### src/rtl/n44_rx_framer_if.sv
// Beat-in / codeword-out bus of the n44 receive framer.
// Handshake: a transfer happens on a rising edge where valid & ready are both 1; once valid is raised, the source holds its payload until that transfer.
interface n44_rx_framer_if #(
  parameter int N    = 44,
  parameter int IN_W = 4
);
  logic            in_valid;
  logic            in_ready;
  logic            in_sof;
  logic [IN_W-1:0] in_data;
  logic            out_valid;
  logic            out_ready;
  logic [0:N-1]    out_cw;
  logic            sync_err;
  logic [15:0]     cw_count;

  modport master (
    output in_valid, in_sof, in_data, out_ready,
    input  in_ready, out_valid, out_cw, sync_err, cw_count
  );

  modport slave (
    input  in_valid, in_sof, in_data, out_ready,
    output in_ready, out_valid, out_cw, sync_err, cw_count
  );
endinterface

### src/rtl/n44_rx_framer.sv
// Packs IN_W-bit channel beats into N-bit codewords c[0:N-1] for the n44k32b5 decoder.
// Storage is an accumulator plus an output register, so beats keep flowing while a codeword waits.
module n44_rx_framer #(
  parameter int N    = 44,
  parameter int IN_W = 4
) (
  input logic             clk,
  input logic             rst,
  n44_rx_framer_if.slave  bus
);
  localparam int BEATS = N / IN_W;
  localparam int BW    = (BEATS > 1) ? $clog2(BEATS) : 1;
  localparam logic [BW-1:0] LAST = BW'(BEATS - 1);

  logic [BW-1:0] bcnt_q, bcnt_d;
  logic [0:N-1]  acc_q, acc_d;
  logic          acc_full_q, acc_full_d;
  logic [0:N-1]  out_cw_q, out_cw_d;
  logic          out_valid_q, out_valid_d;
  logic          sync_err_q, sync_err_d;
  logic [15:0]   cw_count_q, cw_count_d;

  logic accept, mv, ready, xfer;

  // ready depends on out_ready so a full accumulator can drain and refill in the same cycle
  assign mv     = acc_full_q & (~out_valid_q | bus.out_ready);
  assign ready  = ~acc_full_q | mv;
  assign accept = bus.in_valid & ready;
  assign xfer   = out_valid_q & bus.out_ready;

  always_comb begin
    bcnt_d      = bcnt_q;
    acc_d       = acc_q;
    acc_full_d  = acc_full_q;
    out_cw_d    = out_cw_q;
    out_valid_d = out_valid_q;
    sync_err_d  = 1'b0;
    cw_count_d  = cw_count_q + 16'(xfer);

    if (mv) begin
      out_cw_d    = acc_q;
      out_valid_d = 1'b1;
      acc_full_d  = 1'b0;
    end else if (xfer) begin
      out_valid_d = 1'b0;
    end

    // in_data[IN_W-1] lands on the lowest c index of the beat's slot
    if (accept) begin
      if (bcnt_q == '0 && !bus.in_sof) begin
        sync_err_d = 1'b1;
      end else if (bcnt_q != '0 && bus.in_sof) begin
        sync_err_d          = 1'b1;
        acc_d[0 +: IN_W]    = bus.in_data;
        bcnt_d              = BW'(1);
      end else begin
        acc_d[int'(bcnt_q) * IN_W +: IN_W] = bus.in_data;
        if (bcnt_q == LAST) begin
          bcnt_d     = '0;
          acc_full_d = 1'b1;
        end else begin
          bcnt_d = bcnt_q + BW'(1);
        end
      end
    end
  end

  always_ff @(posedge clk) begin
    if (rst) begin
      bcnt_q      <= '0;
      acc_q       <= '0;
      acc_full_q  <= 1'b0;
      out_cw_q    <= '0;
      out_valid_q <= 1'b0;
      sync_err_q  <= 1'b0;
      cw_count_q  <= '0;
    end else begin
      bcnt_q      <= bcnt_d;
      acc_q       <= acc_d;
      acc_full_q  <= acc_full_d;
      out_cw_q    <= out_cw_d;
      out_valid_q <= out_valid_d;
      sync_err_q  <= sync_err_d;
      cw_count_q  <= cw_count_d;
    end
  end

  assign bus.in_ready  = ready;
  assign bus.out_valid = out_valid_q;
  assign bus.out_cw    = out_cw_q;
  assign bus.sync_err  = sync_err_q;
  assign bus.cw_count  = cw_count_q;
endmodule

### src/flat_wrapper.sv
// flat-port wrapper written by rule: the top's interface ports become plain ports
module n44_rx_framer_flat 
#(
  parameter int N    = 44,
  parameter int IN_W = 4
)
  (clk, rst, bus_in_valid, bus_in_sof, bus_in_data, bus_out_ready, bus_in_ready, bus_out_valid, bus_out_cw, bus_sync_err, bus_cw_count);
  n44_rx_framer_if #(.N(N), .IN_W(IN_W)) bus_i ();
  input logic clk;
  input logic rst;
  input wire logic [$bits(bus_i.in_valid)-1:0] bus_in_valid;
  input wire logic [$bits(bus_i.in_sof)-1:0] bus_in_sof;
  input wire logic [$bits(bus_i.in_data)-1:0] bus_in_data;
  input wire logic [$bits(bus_i.out_ready)-1:0] bus_out_ready;
  output wire logic [$bits(bus_i.in_ready)-1:0] bus_in_ready;
  output wire logic [$bits(bus_i.out_valid)-1:0] bus_out_valid;
  output wire logic [$bits(bus_i.out_cw)-1:0] bus_out_cw;
  output wire logic [$bits(bus_i.sync_err)-1:0] bus_sync_err;
  output wire logic [$bits(bus_i.cw_count)-1:0] bus_cw_count;
  assign bus_i.in_valid = bus_in_valid;
  assign bus_i.in_sof = bus_in_sof;
  assign bus_i.in_data = bus_in_data;
  assign bus_i.out_ready = bus_out_ready;
  assign bus_in_ready = bus_i.in_ready;
  assign bus_out_valid = bus_i.out_valid;
  assign bus_out_cw = bus_i.out_cw;
  assign bus_sync_err = bus_i.sync_err;
  assign bus_cw_count = bus_i.cw_count;
  n44_rx_framer #(.N(N), .IN_W(IN_W)) u_core (.clk(clk), .rst(rst), .bus(bus_i));
endmodule
### config.mk
export PLATFORM = ihp-sg13g2
export DESIGN_NAME = n44_rx_framer_flat
export DESIGN_NICKNAME = d
export VERILOG_FILES = /design/src/rtl/n44_rx_framer_if.sv /design/src/rtl/n44_rx_framer.sv /design/src/flat_wrapper.sv
export SDC_FILE = /design/constraint.sdc
export NUM_CORES = 1
export LEC_CHECK = 0
export BUFFER_PORTS_ARGS = -buffer_cell sg13g2_buf_2
export CAP_MARGIN = 20
export CORE_AREA = 18 18 196 199
export DETAILED_ROUTE_END_ITERATION = 16
export DIE_AREA = 0 0 214 217
export PLACE_DENSITY = 0.49
export SLEW_MARGIN = 20
export SYNTH_ARGS = -nofsm -noshare
export SYNTH_HDL_FRONTEND = slang
export SYNTH_SLANG_ARGS = --single-unit
### constraint.sdc
create_clock -name clk -period 1.8 [get_ports clk]
set_input_delay 0.18 -clock clk [delete_from_list [all_inputs] [get_ports clk]]
set_output_delay 0.18 -clock clk [all_outputs]
set_load 0.02 [all_outputs]
==> summary.txt, run 1 <==
Failing checks = max-fanout violations
Worst setup EP type = register
RSZ-0062 raised after global routing = false
Antenna Nets Post-Route = 0
Area delta synth->final = 22.2%
Hpwl dp = 12.8 mm
Avg WL per Cell = 23.4 um
Starting Density = 0.296
Total die area = 46400 um^2
Final Cycle Share = 0.723
Vias/cell = 5.21
Clk buf depth = 2
Seq/Total Area, Yosys = 0.582
DRC violation count after routing = 0
P per Cell Area = 482 nW/um^2
TritonCTS clock tree = built
CP max stage cell = nand4_1
# rows = 47
Slew headroom = 0.811
Worst skew pair latency = 0.30 ns
Largest net degree at the start of global routing = 17
CORE AREA = 31600 um^2
Data arrival, critical path = 1.48 ns
Routed vias = 3658
Initial antenna violation count = 0
Synth Register Bits = 111
Post-synth top cells = dfrbpq_1, nand2_1, a21oi_1, nor2b_1, mux2_1
Final setup viols = 0
Outcome = finished, violations left
Worst r2r src = u_core.bus.out_valid
Dpl cells = 684
CTS clock-pin slew for the worst setup and hold paths = 0.03 ns
Element type at the critical path start = register
Routed wire length = 16.4 mm
Tmin final = 1.30 ns
Max Slew Vio Count = 0
Crit. Startpoint = u_core.bus.out_valid
Clock Sinks = 111
Post-layout nets = 712
Cts bufs inserted = 17
Placer Congestion = 0.515
Htree depth = 4
Top post-synthesis cells by area = dfrbpq_1, mux2_1, nand2_1
Main flop type after synthesis = dfrbpq_1
Metal2 WL = 8.28 mm
Setup TNS = 0 ns
Global router's overall resource usage = 0.0490
Leak = 1310 nW
# diodes = 0
CTS root buffer = buf_8
Yosys top cell area share = 0.582
Area leader, netlist = dfrbpq_1
Post-Syn Area = 9340 um^2
Port Buffers = 71
Post-synthesis cell type count = 28
CTS Hold Bufs = 0
Cells after Synth = 504
Max-fanout violation count = 1
Post-Layout Cell Count = 702
Max_cap viols = 0
Share of cells above drive strength 1 = 0.135
Crit Path Max Fanout = 8
Slew @ Worst Pin = 0.475 ns
Number of global-route vias before repair = 3960
YS warnings = 1
Global-route wire length before repair = 25.8 mm
Resize count post-CTS = 0
Beginning of the worst hold path = rst
Metal4 layer wire length in the routed design = 93 um
First drt pass iteration count = 4
CP max stage delay = 0.32 ns
GRT overflow = 0
F_max = 0.769 GHz
Worst hold-check path type = in2reg
Final hold vios = 0
Worst path top cell family by delay = simple AND/OR/NAND/NOR gates
Synthesized area per cell = 18.5 um^2
Metal3 routed WL = 8.05 mm
Post-CTS setup buffers = 0
DRT iter0 DRCs = 105
Ports = 72
Reg2Reg Setup Slack = 0.50 ns
Clk_skew = 0.00663 ns
Critical Path, Cell by Cell = nand3b_1 -> and2_1 -> buf_1 -> nand4_1 -> mux2_1
Peak VDD IR = 4.84 mV
Crit Path Category = reg2reg
Tap cells = 0
Chip Height = 217 um
Cell with the most instances after synthesis = dfrbpq_1
Chip width = 214 um
WP buf/inv = 1
Worst path required time = 1.98 ns
[sequential cells by signal, indices dropped and copies added, names as in the netlist]
name,flops
u_core.acc_full_q,1
u_core.acc_q,44
u_core.bcnt_q,4
u_core.bus.cw_count,16
u_core.bus.out_cw,44
u_core.bus.out_valid,1
u_core.bus.sync_err,1
[layer usage]
| metal | GRT usage | part of all wire | up-vias |
|---|---|---|---|
| Metal5 | 0 | 0 | - |
| Metal4 | 0 | 0.0057 | 0 |
| Metal3 | 0.0884 | 0.49 | 22 |
| Metal2 | 0.109 | 0.50 | 1594 |
| Metal1 | - | - | 2042 |
[power by group]
| part | total [W] | switching [W] | internal [W] |
|---|---|---|---|
| sequential | 0.00335 | 0.00000394 | 0.00335 |
| combinational | 0.000117 | 0.0000865 | 0.0000304 |
| clock | 0.00203 | 0.000696 | 0.00133 |
[cells by family (layout without fill, tap and decap cells)]
group           after synthesis  in the layout  share of synthesized area
buf+inv                      51            139                     0.0527
xor+xnor                     14             14                     0.0218
flops                       111            111                      0.582
compound gates               61             61                     0.0599
simple gates                224            224                      0.201
other cells                   1            111                   0.000777
mux                          42             42                     0.0816
[cells in the final DEF, fill, tap and decap left out]
cell type  synthesis  routed
xor2_1             4       4
nor4_2             1       1
xnor2_1           10      10
nor2b_2            1       1
nor2_1            21      21
nor4_1             5       5
nand2b_1           4       4
nand2_1          101     101
mux2_1            42      42
nand2_2            2       2
or2_1              1       1
buf_2             12      73
tiehi              1     111
and2_1             3       3
inv_1              4       5
dfrbpq_1         111     111
buf_16             0      16
buf_1             24      43
a21oi_1           55      55
o21ai_1            5       5
and4_1             3       3
nand3b_1           2       2
nor2b_1           47      47
a221oi_1           1       1
nand3_1           18      18
nor3_1             8       8
nand4_1            7       7
buf_8              3       1
buf_4              8       1
[layout make-up]
type / instances / area (um^2)
Clock buffer: 17 / 749
Clock inverter: 1 / 5.44
Fill cell: 2024 / 20100
Inverter: 4 / 21.8
Multi-Input combinational cell: 341 / 3400
Sequential cell: 111 / 5440
Tie cell: 111 / 806
Timing Repair Buffer: 117 / 989
[through the flow]
step / utilization / total power, W / hold slack [ns] / area (um^2) / worst slack (ns)
after floorplan: - / 0.00347 / 0.271 / 10100 / 0.671
after global placement: 0.338 / 0.00350 / 0.289 / 10700 / 0.450
after detailed placement: 0.338 / 0.00350 / 0.286 / 10700 / 0.429
after CTS: 0.362 / 0.00555 / 0.0489 / 11400 / 0.480
after global routing: 0.362 / 0.00566 / 0.0585 / 11400 / 0.365
final: 0.362 / 0.00550 / 0.0586 / 11400 / 0.499
[final timing paths]
kind                            end  depth (start not counted)
max                u_core.acc_q[19]                          5
min          u_core.bus.cw_count[1]                          2
max reg2reg        u_core.acc_q[19]                          5
min reg2reg    u_core.bus.out_cw[5]                          2
Power figures use the tool's default switching activity.
==> inputs of run 2 (changes only) <==
==> constraint.sdc (replaced) <==
create_clock -name clk -period 1.2 [get_ports clk]
set_input_delay 0.12 -clock clk [delete_from_list [all_inputs] [get_ports clk]]
set_output_delay 0.12 -clock clk [all_outputs]
set_load 0.02 [all_outputs]
==> run 2 against run 1 <==
Compared with the run above: the run still ends with max-fanout violations unresolved; worst setup slack lost 0.44 ns; flip-flop and latch count unchanged; core utilization up 0.83 points; clock skew rose by 0.0015 ns; final cell count is 3.3% higher; via count up 0.19%; cell area increased by 2.3%; first-iteration DRC count is 49% higher; power increased by 50%; critical path type unchanged; critical endpoint is now u_core.bus.cw_count[12]; largest cell class unchanged.
==> summary.txt, run 2 (synthesis results as in run 1) <==
Routed wire length = 16.8 mm
CTS clock-pin slew for the worst setup and hold paths = 0.03 ns
Crit Path Category = reg2reg
Metal2 WL = 8.82 mm
Commonest non-fill, non-tap cells in the layout = dfrbpq_1, tiehi, nand2_1, buf_2, a21oi_1
Post-Layout Cell Count = 725
Final setup viols = 0
Dpl cells = 705
First drt pass iteration count = 4
Fillers = 2035
Clock Sinks = 111
Worst hold-check path type = in2reg
# diodes = 0
Clk buf depth = 2
DRT iter0 DRCs = 156
GR Util Metal2 = 0.115
Tmin final = 1.14 ns
TritonCTS clock tree = built
Chip Height = 217 um
Slew @ Worst Pin = 0.254 ns
Psw = 0.00119 W
Final Core Density = 0.370
Leak = 1290 nW
Internal = 0.00707 W
Metal3 Track Usage GR = 0.0862
P per Cell Area = 708 nW/um^2
Tap cells = 0
GRT Metal4 Usage = 0
Comb power frac = 0.022
Cts bufs inserted = 17
Setup TNS = 0 ns
Largest net degree at the start of global routing = 17
Max Slew Vio Count = 0
Hpwl dp = 13.1 mm
Routed vias = 3665
Post-layout nets = 735
Peak VDD IR = 11.4 mV
Metal4 layer wire length in the routed design = 107 um
Switching fraction of total power = 0.143
RSZ-0062 raised after global routing = true
GRT Max-Usage Layer = Metal2
F_max = 0.878 GHz
Htree depth = 4
Chip width = 214 um
Placer Congestion = 0.518
Starting Density = 0.296
Final hold vios = 0
Global router's overall resource usage = 0.0497
Clock power frac = 0.369
Fraction of power consumed by sequential logic = 0.609
Worst path required time = 1.37 ns
Number of global-route vias before repair = 4047
Crit Path Max Fanout = 8
Global-route wire length before repair = 26.4 mm
Outcome = finished, violations left
Max_cap viols = 0
Worst setup EP type = register
CTS root buffer = buf_8
Slew headroom = 0.899
CORE AREA = 31600 um^2
Data arrival, critical path = 1.31 ns
Element type at the critical path start = register
Share of cells above drive strength 1 = 0.152
Avg WL per Cell = 23.2 um
GRT overflow = 0
Vias/cell = 5.06
Area delta synth->final = 25.0%
Final Cycle Share = 0.949
Initial antenna violation count = 0
Failing checks = max-fanout violations
Port Buffers = 71
Clk_skew = 0.00818 ns
# rows = 47
Worst skew pair latency = 0.30 ns
Metal3 routed WL = 7.86 mm
Ports = 72
Antenna Nets Post-Route = 0
Total die area = 46400 um^2
DRC violation count after routing = 0
Max-fanout violation count = 1
## run 2: final timing paths
check | slack [ns] | to | cells past startpoint | from
worst max-delay path | 0.06 | u_core.bus.cw_count[12] | 6 | u_core.bus.cw_count[0]
worst min-delay path | 0.02 | u_core.acc_q[0] | 3 | bus_in_data[3]
worst max register to register | 0.06 | u_core.bus.cw_count[12] | 6 | u_core.bus.cw_count[0]
worst min register to register | 0.29 | u_core.bus.out_cw[11] | 2 | u_core.acc_q[11]
## run 2: stage by stage
step	total power (W)	area, um^2	hold slack [ns]	worst slack [ns]
5_1_grt	0.00850	11700	0.0170	-0.0532
3_3_place_gp	0.00526	10900	0.285	0.0127
2_1_floorplan	0.00520	10100	0.229	0.0715
3_5_place_dp	0.00526	10900	0.286	0.00251
6_report	0.00826	11700	0.0187	0.0608
4_1_cts	0.00834	11600	0.0111	0.00220
## run 2: power by group through the flow
stage | registers, W | clock network (W) | logic (W)
detailed placement | 0.00508 | 0 | 0.000180
global placement | 0.00508 | 0 | 0.000180
global route | 0.00503 | 0.00326 | 0.000209
floorplan | 0.00508 | 0 | 0.000128
CTS | 0.00503 | 0.00314 | 0.000180
finish | 0.00503 | 0.00305 | 0.000182
## run 2: worst max-delay path, cell delays in order, from the launching register on
cell and delay [ns]:
dfrbpq_1 0.24, nand4_1 0.12, buf_2 0.11, buf_1 0.14, nor4_1 0.25, nand2_1 0.09, o21ai_1 0.05
## run 2: layout make-up
cell class                 instances  area [um^2]  area share
sequential                       111         5440       0.466
multi-input combinational        341         3410       0.292
clock buffer                      17          749      0.0642
clock inverter                     1         5.44    0.000466
timing repair buffer             140         1240       0.106
tie                              111          806      0.0690
inverter                           4         21.8     0.00187
## run 2: timing repair
item,4_1_cts,5_1_grt
hold buffers,0,0
setup endpoints to repair,3,8
pin swaps,1,2
setup buffers,0,2
resized for setup,0,2
## run 2: layer usage
metal	part of all wire	up-vias
Metal4	0.0064	0
Metal2	0.53	1554
Metal1	-	2089
Metal3	0.47	22
Metal5	0	-
==> inputs of run 3 (changes only) <==
--- a/config.mk
+++ b/config.mk
@@ -11,6 +11,7 @@
 export DETAILED_ROUTE_END_ITERATION = 16
 export DIE_AREA = 0 0 214 217
 export PLACE_DENSITY = 0.49
+export REMOVE_ABC_BUFFERS = 1
 export SLEW_MARGIN = 20
 export SYNTH_ARGS = -nofsm -noshare
 export SYNTH_HDL_FRONTEND = slang
==> run 3 against run 2 <==
Compared with the run above: power is essentially flat; largest cell class unchanged; the flow still finishes with violations (max-fanout violations); via count grew 1.1%; sequential share of layout area shrank 0.22 points; register-to-register slack gained 0.03 ns.
==> summary.txt, run 3 (synthesis results as in run 1) <==
Initial antenna violation count = 0
Worst hold-check path type = in2reg
# diodes = 0
Routed wire length = 17.1 mm
Number of global-route vias before repair = 4083
# rows = 47
Tmin final = 1.11 ns
CTS root buffer = buf_8
Place WS = 0.0301 ns
DRC violation count after routing = 0
Chip Height = 217 um
Slew @ Worst Pin = 0.362 ns
Placed Area = 10900 um^2
Max Slew Vio Count = 0
Design Area, Final = 11700 um^2
CORE AREA = 31600 um^2
First drt pass iteration count = 4
Area of the multi-input gates = 3420 um^2
Clk_skew = 0.00298 ns
Chip width = 214 um
Outcome = finished, violations left
Ports = 72
Port Buffers = 71
Tap cells = 0
Clock Sinks = 111
Worst path required time = 1.39 ns
Dpl cells = 707
Total Power = 0.00825 W
CTS clock-pin slew for the worst setup and hold paths = 0.03 ns
Worst setup EP type = register
Hpwl dp = 13.6 mm
Starting Density = 0.296
Fillers = 2016
Crit Path Category = reg2reg
Worst skew pair latency = 0.30 ns
Avg WL per Cell = 23.5 um
Peak VDD IR = 13.5 mV
Slew headroom = 0.856
Routed vias = 3706
Final setup viols = 0
Antenna Nets Post-Route = 0
Element type at the critical path start = register
Htree depth = 4
Max_cap viols = 0
Post-layout nets = 736
TritonCTS clock tree = built
Largest net degree at the start of global routing = 17
Worst setup margin = 0.0931 ns
Final Cycle Share = 0.922
RSZ-0062 raised after global routing = true
Metal4 layer wire length in the routed design = 236 um
Global router's overall resource usage = 0.0511
Final hold vios = 0
Placer Congestion = 0.474
Data arrival, critical path = 1.29 ns
Area delta synth->final = 25.6%
GRT overflow = 0
Post-Layout Cell Count = 726
P per Cell Area = 704 nW/um^2
Global-route wire length before repair = 26.9 mm
Leak = 1290 nW
DRT iter0 DRCs = 156
Commonest non-fill, non-tap cells in the layout = dfrbpq_1, tiehi, nand2_1, buf_2, buf_1
Reg area = 5440 um^2
Vias/cell = 5.10
Metal3 routed WL = 7.69 mm
Crit Path Max Fanout = 8
Max-fanout violation count = 1
Metal2 WL = 9.17 mm
Share of cells above drive strength 1 = 0.150
F_max = 0.903 GHz
Cts bufs inserted = 17
Total die area = 46400 um^2
Clk buf depth = 2
Failing checks = max-fanout violations
WHS = 0.0242 ns
## run 3: final timing paths
check	from	endpoint	slack [ns]	cells after the start
setup / recovery	u_core.bus.cw_count[1]	u_core.bus.cw_count[9]	0.09	5
setup reg to reg	u_core.bus.cw_count[1]	u_core.bus.cw_count[9]	0.09	5
hold / removal	bus_in_data[2]	u_core.acc_q[1]	0.02	3
hold reg to reg	u_core.acc_q[40]	u_core.bus.out_cw[40]	0.29	2
## run 3: power by group
group	switching [W]	internal [W]	total [W]
clock network	0.00104	0.00200	0.00304
logic	0.000134	0.0000536	0.000187
registers	0.00000694	0.00502	0.00503
## run 3: layer usage
layer	share of wire	global-route usage
Metal5	0	0
Metal4	0.014	0.00186
Metal3	0.45	0.0830
Metal2	0.54	0.124
## run 3: what timing repair did
action / 4_1_cts / 5_1_grt
gates resized for setup: 0 / 3
setup endpoints to repair: 0 / 9
setup buffers: 0 / 1
hold buffers: 0 / 0
## run 3: layout make-up
cell class	instances	share of cell area
Sequential cell	111	0.464
Multi-Input combinational cell	341	0.292
Timing Repair Buffer	141	0.109
Tie cell	111	0.0687
Clock buffer	17	0.0639
Inverter	4	0.00186
Clock inverter	1	0.000464
## run 3: critical path, cell delays in order (launching register included)
cell and delay, ns:
dfrbpq_1 0.22, nand4_1 0.19, buf_1 0.19, nor4_1 0.21, xnor2_1 0.13, nor2_1 0.04
## run 3: metrics by stage
stage	TNS, ns	util
global route	-0.0335	0.372
finish	0	0.372
floorplan	-2.19	-
detailed placement	0	0.346
CTS	0	0.370
global placement	0	0.346
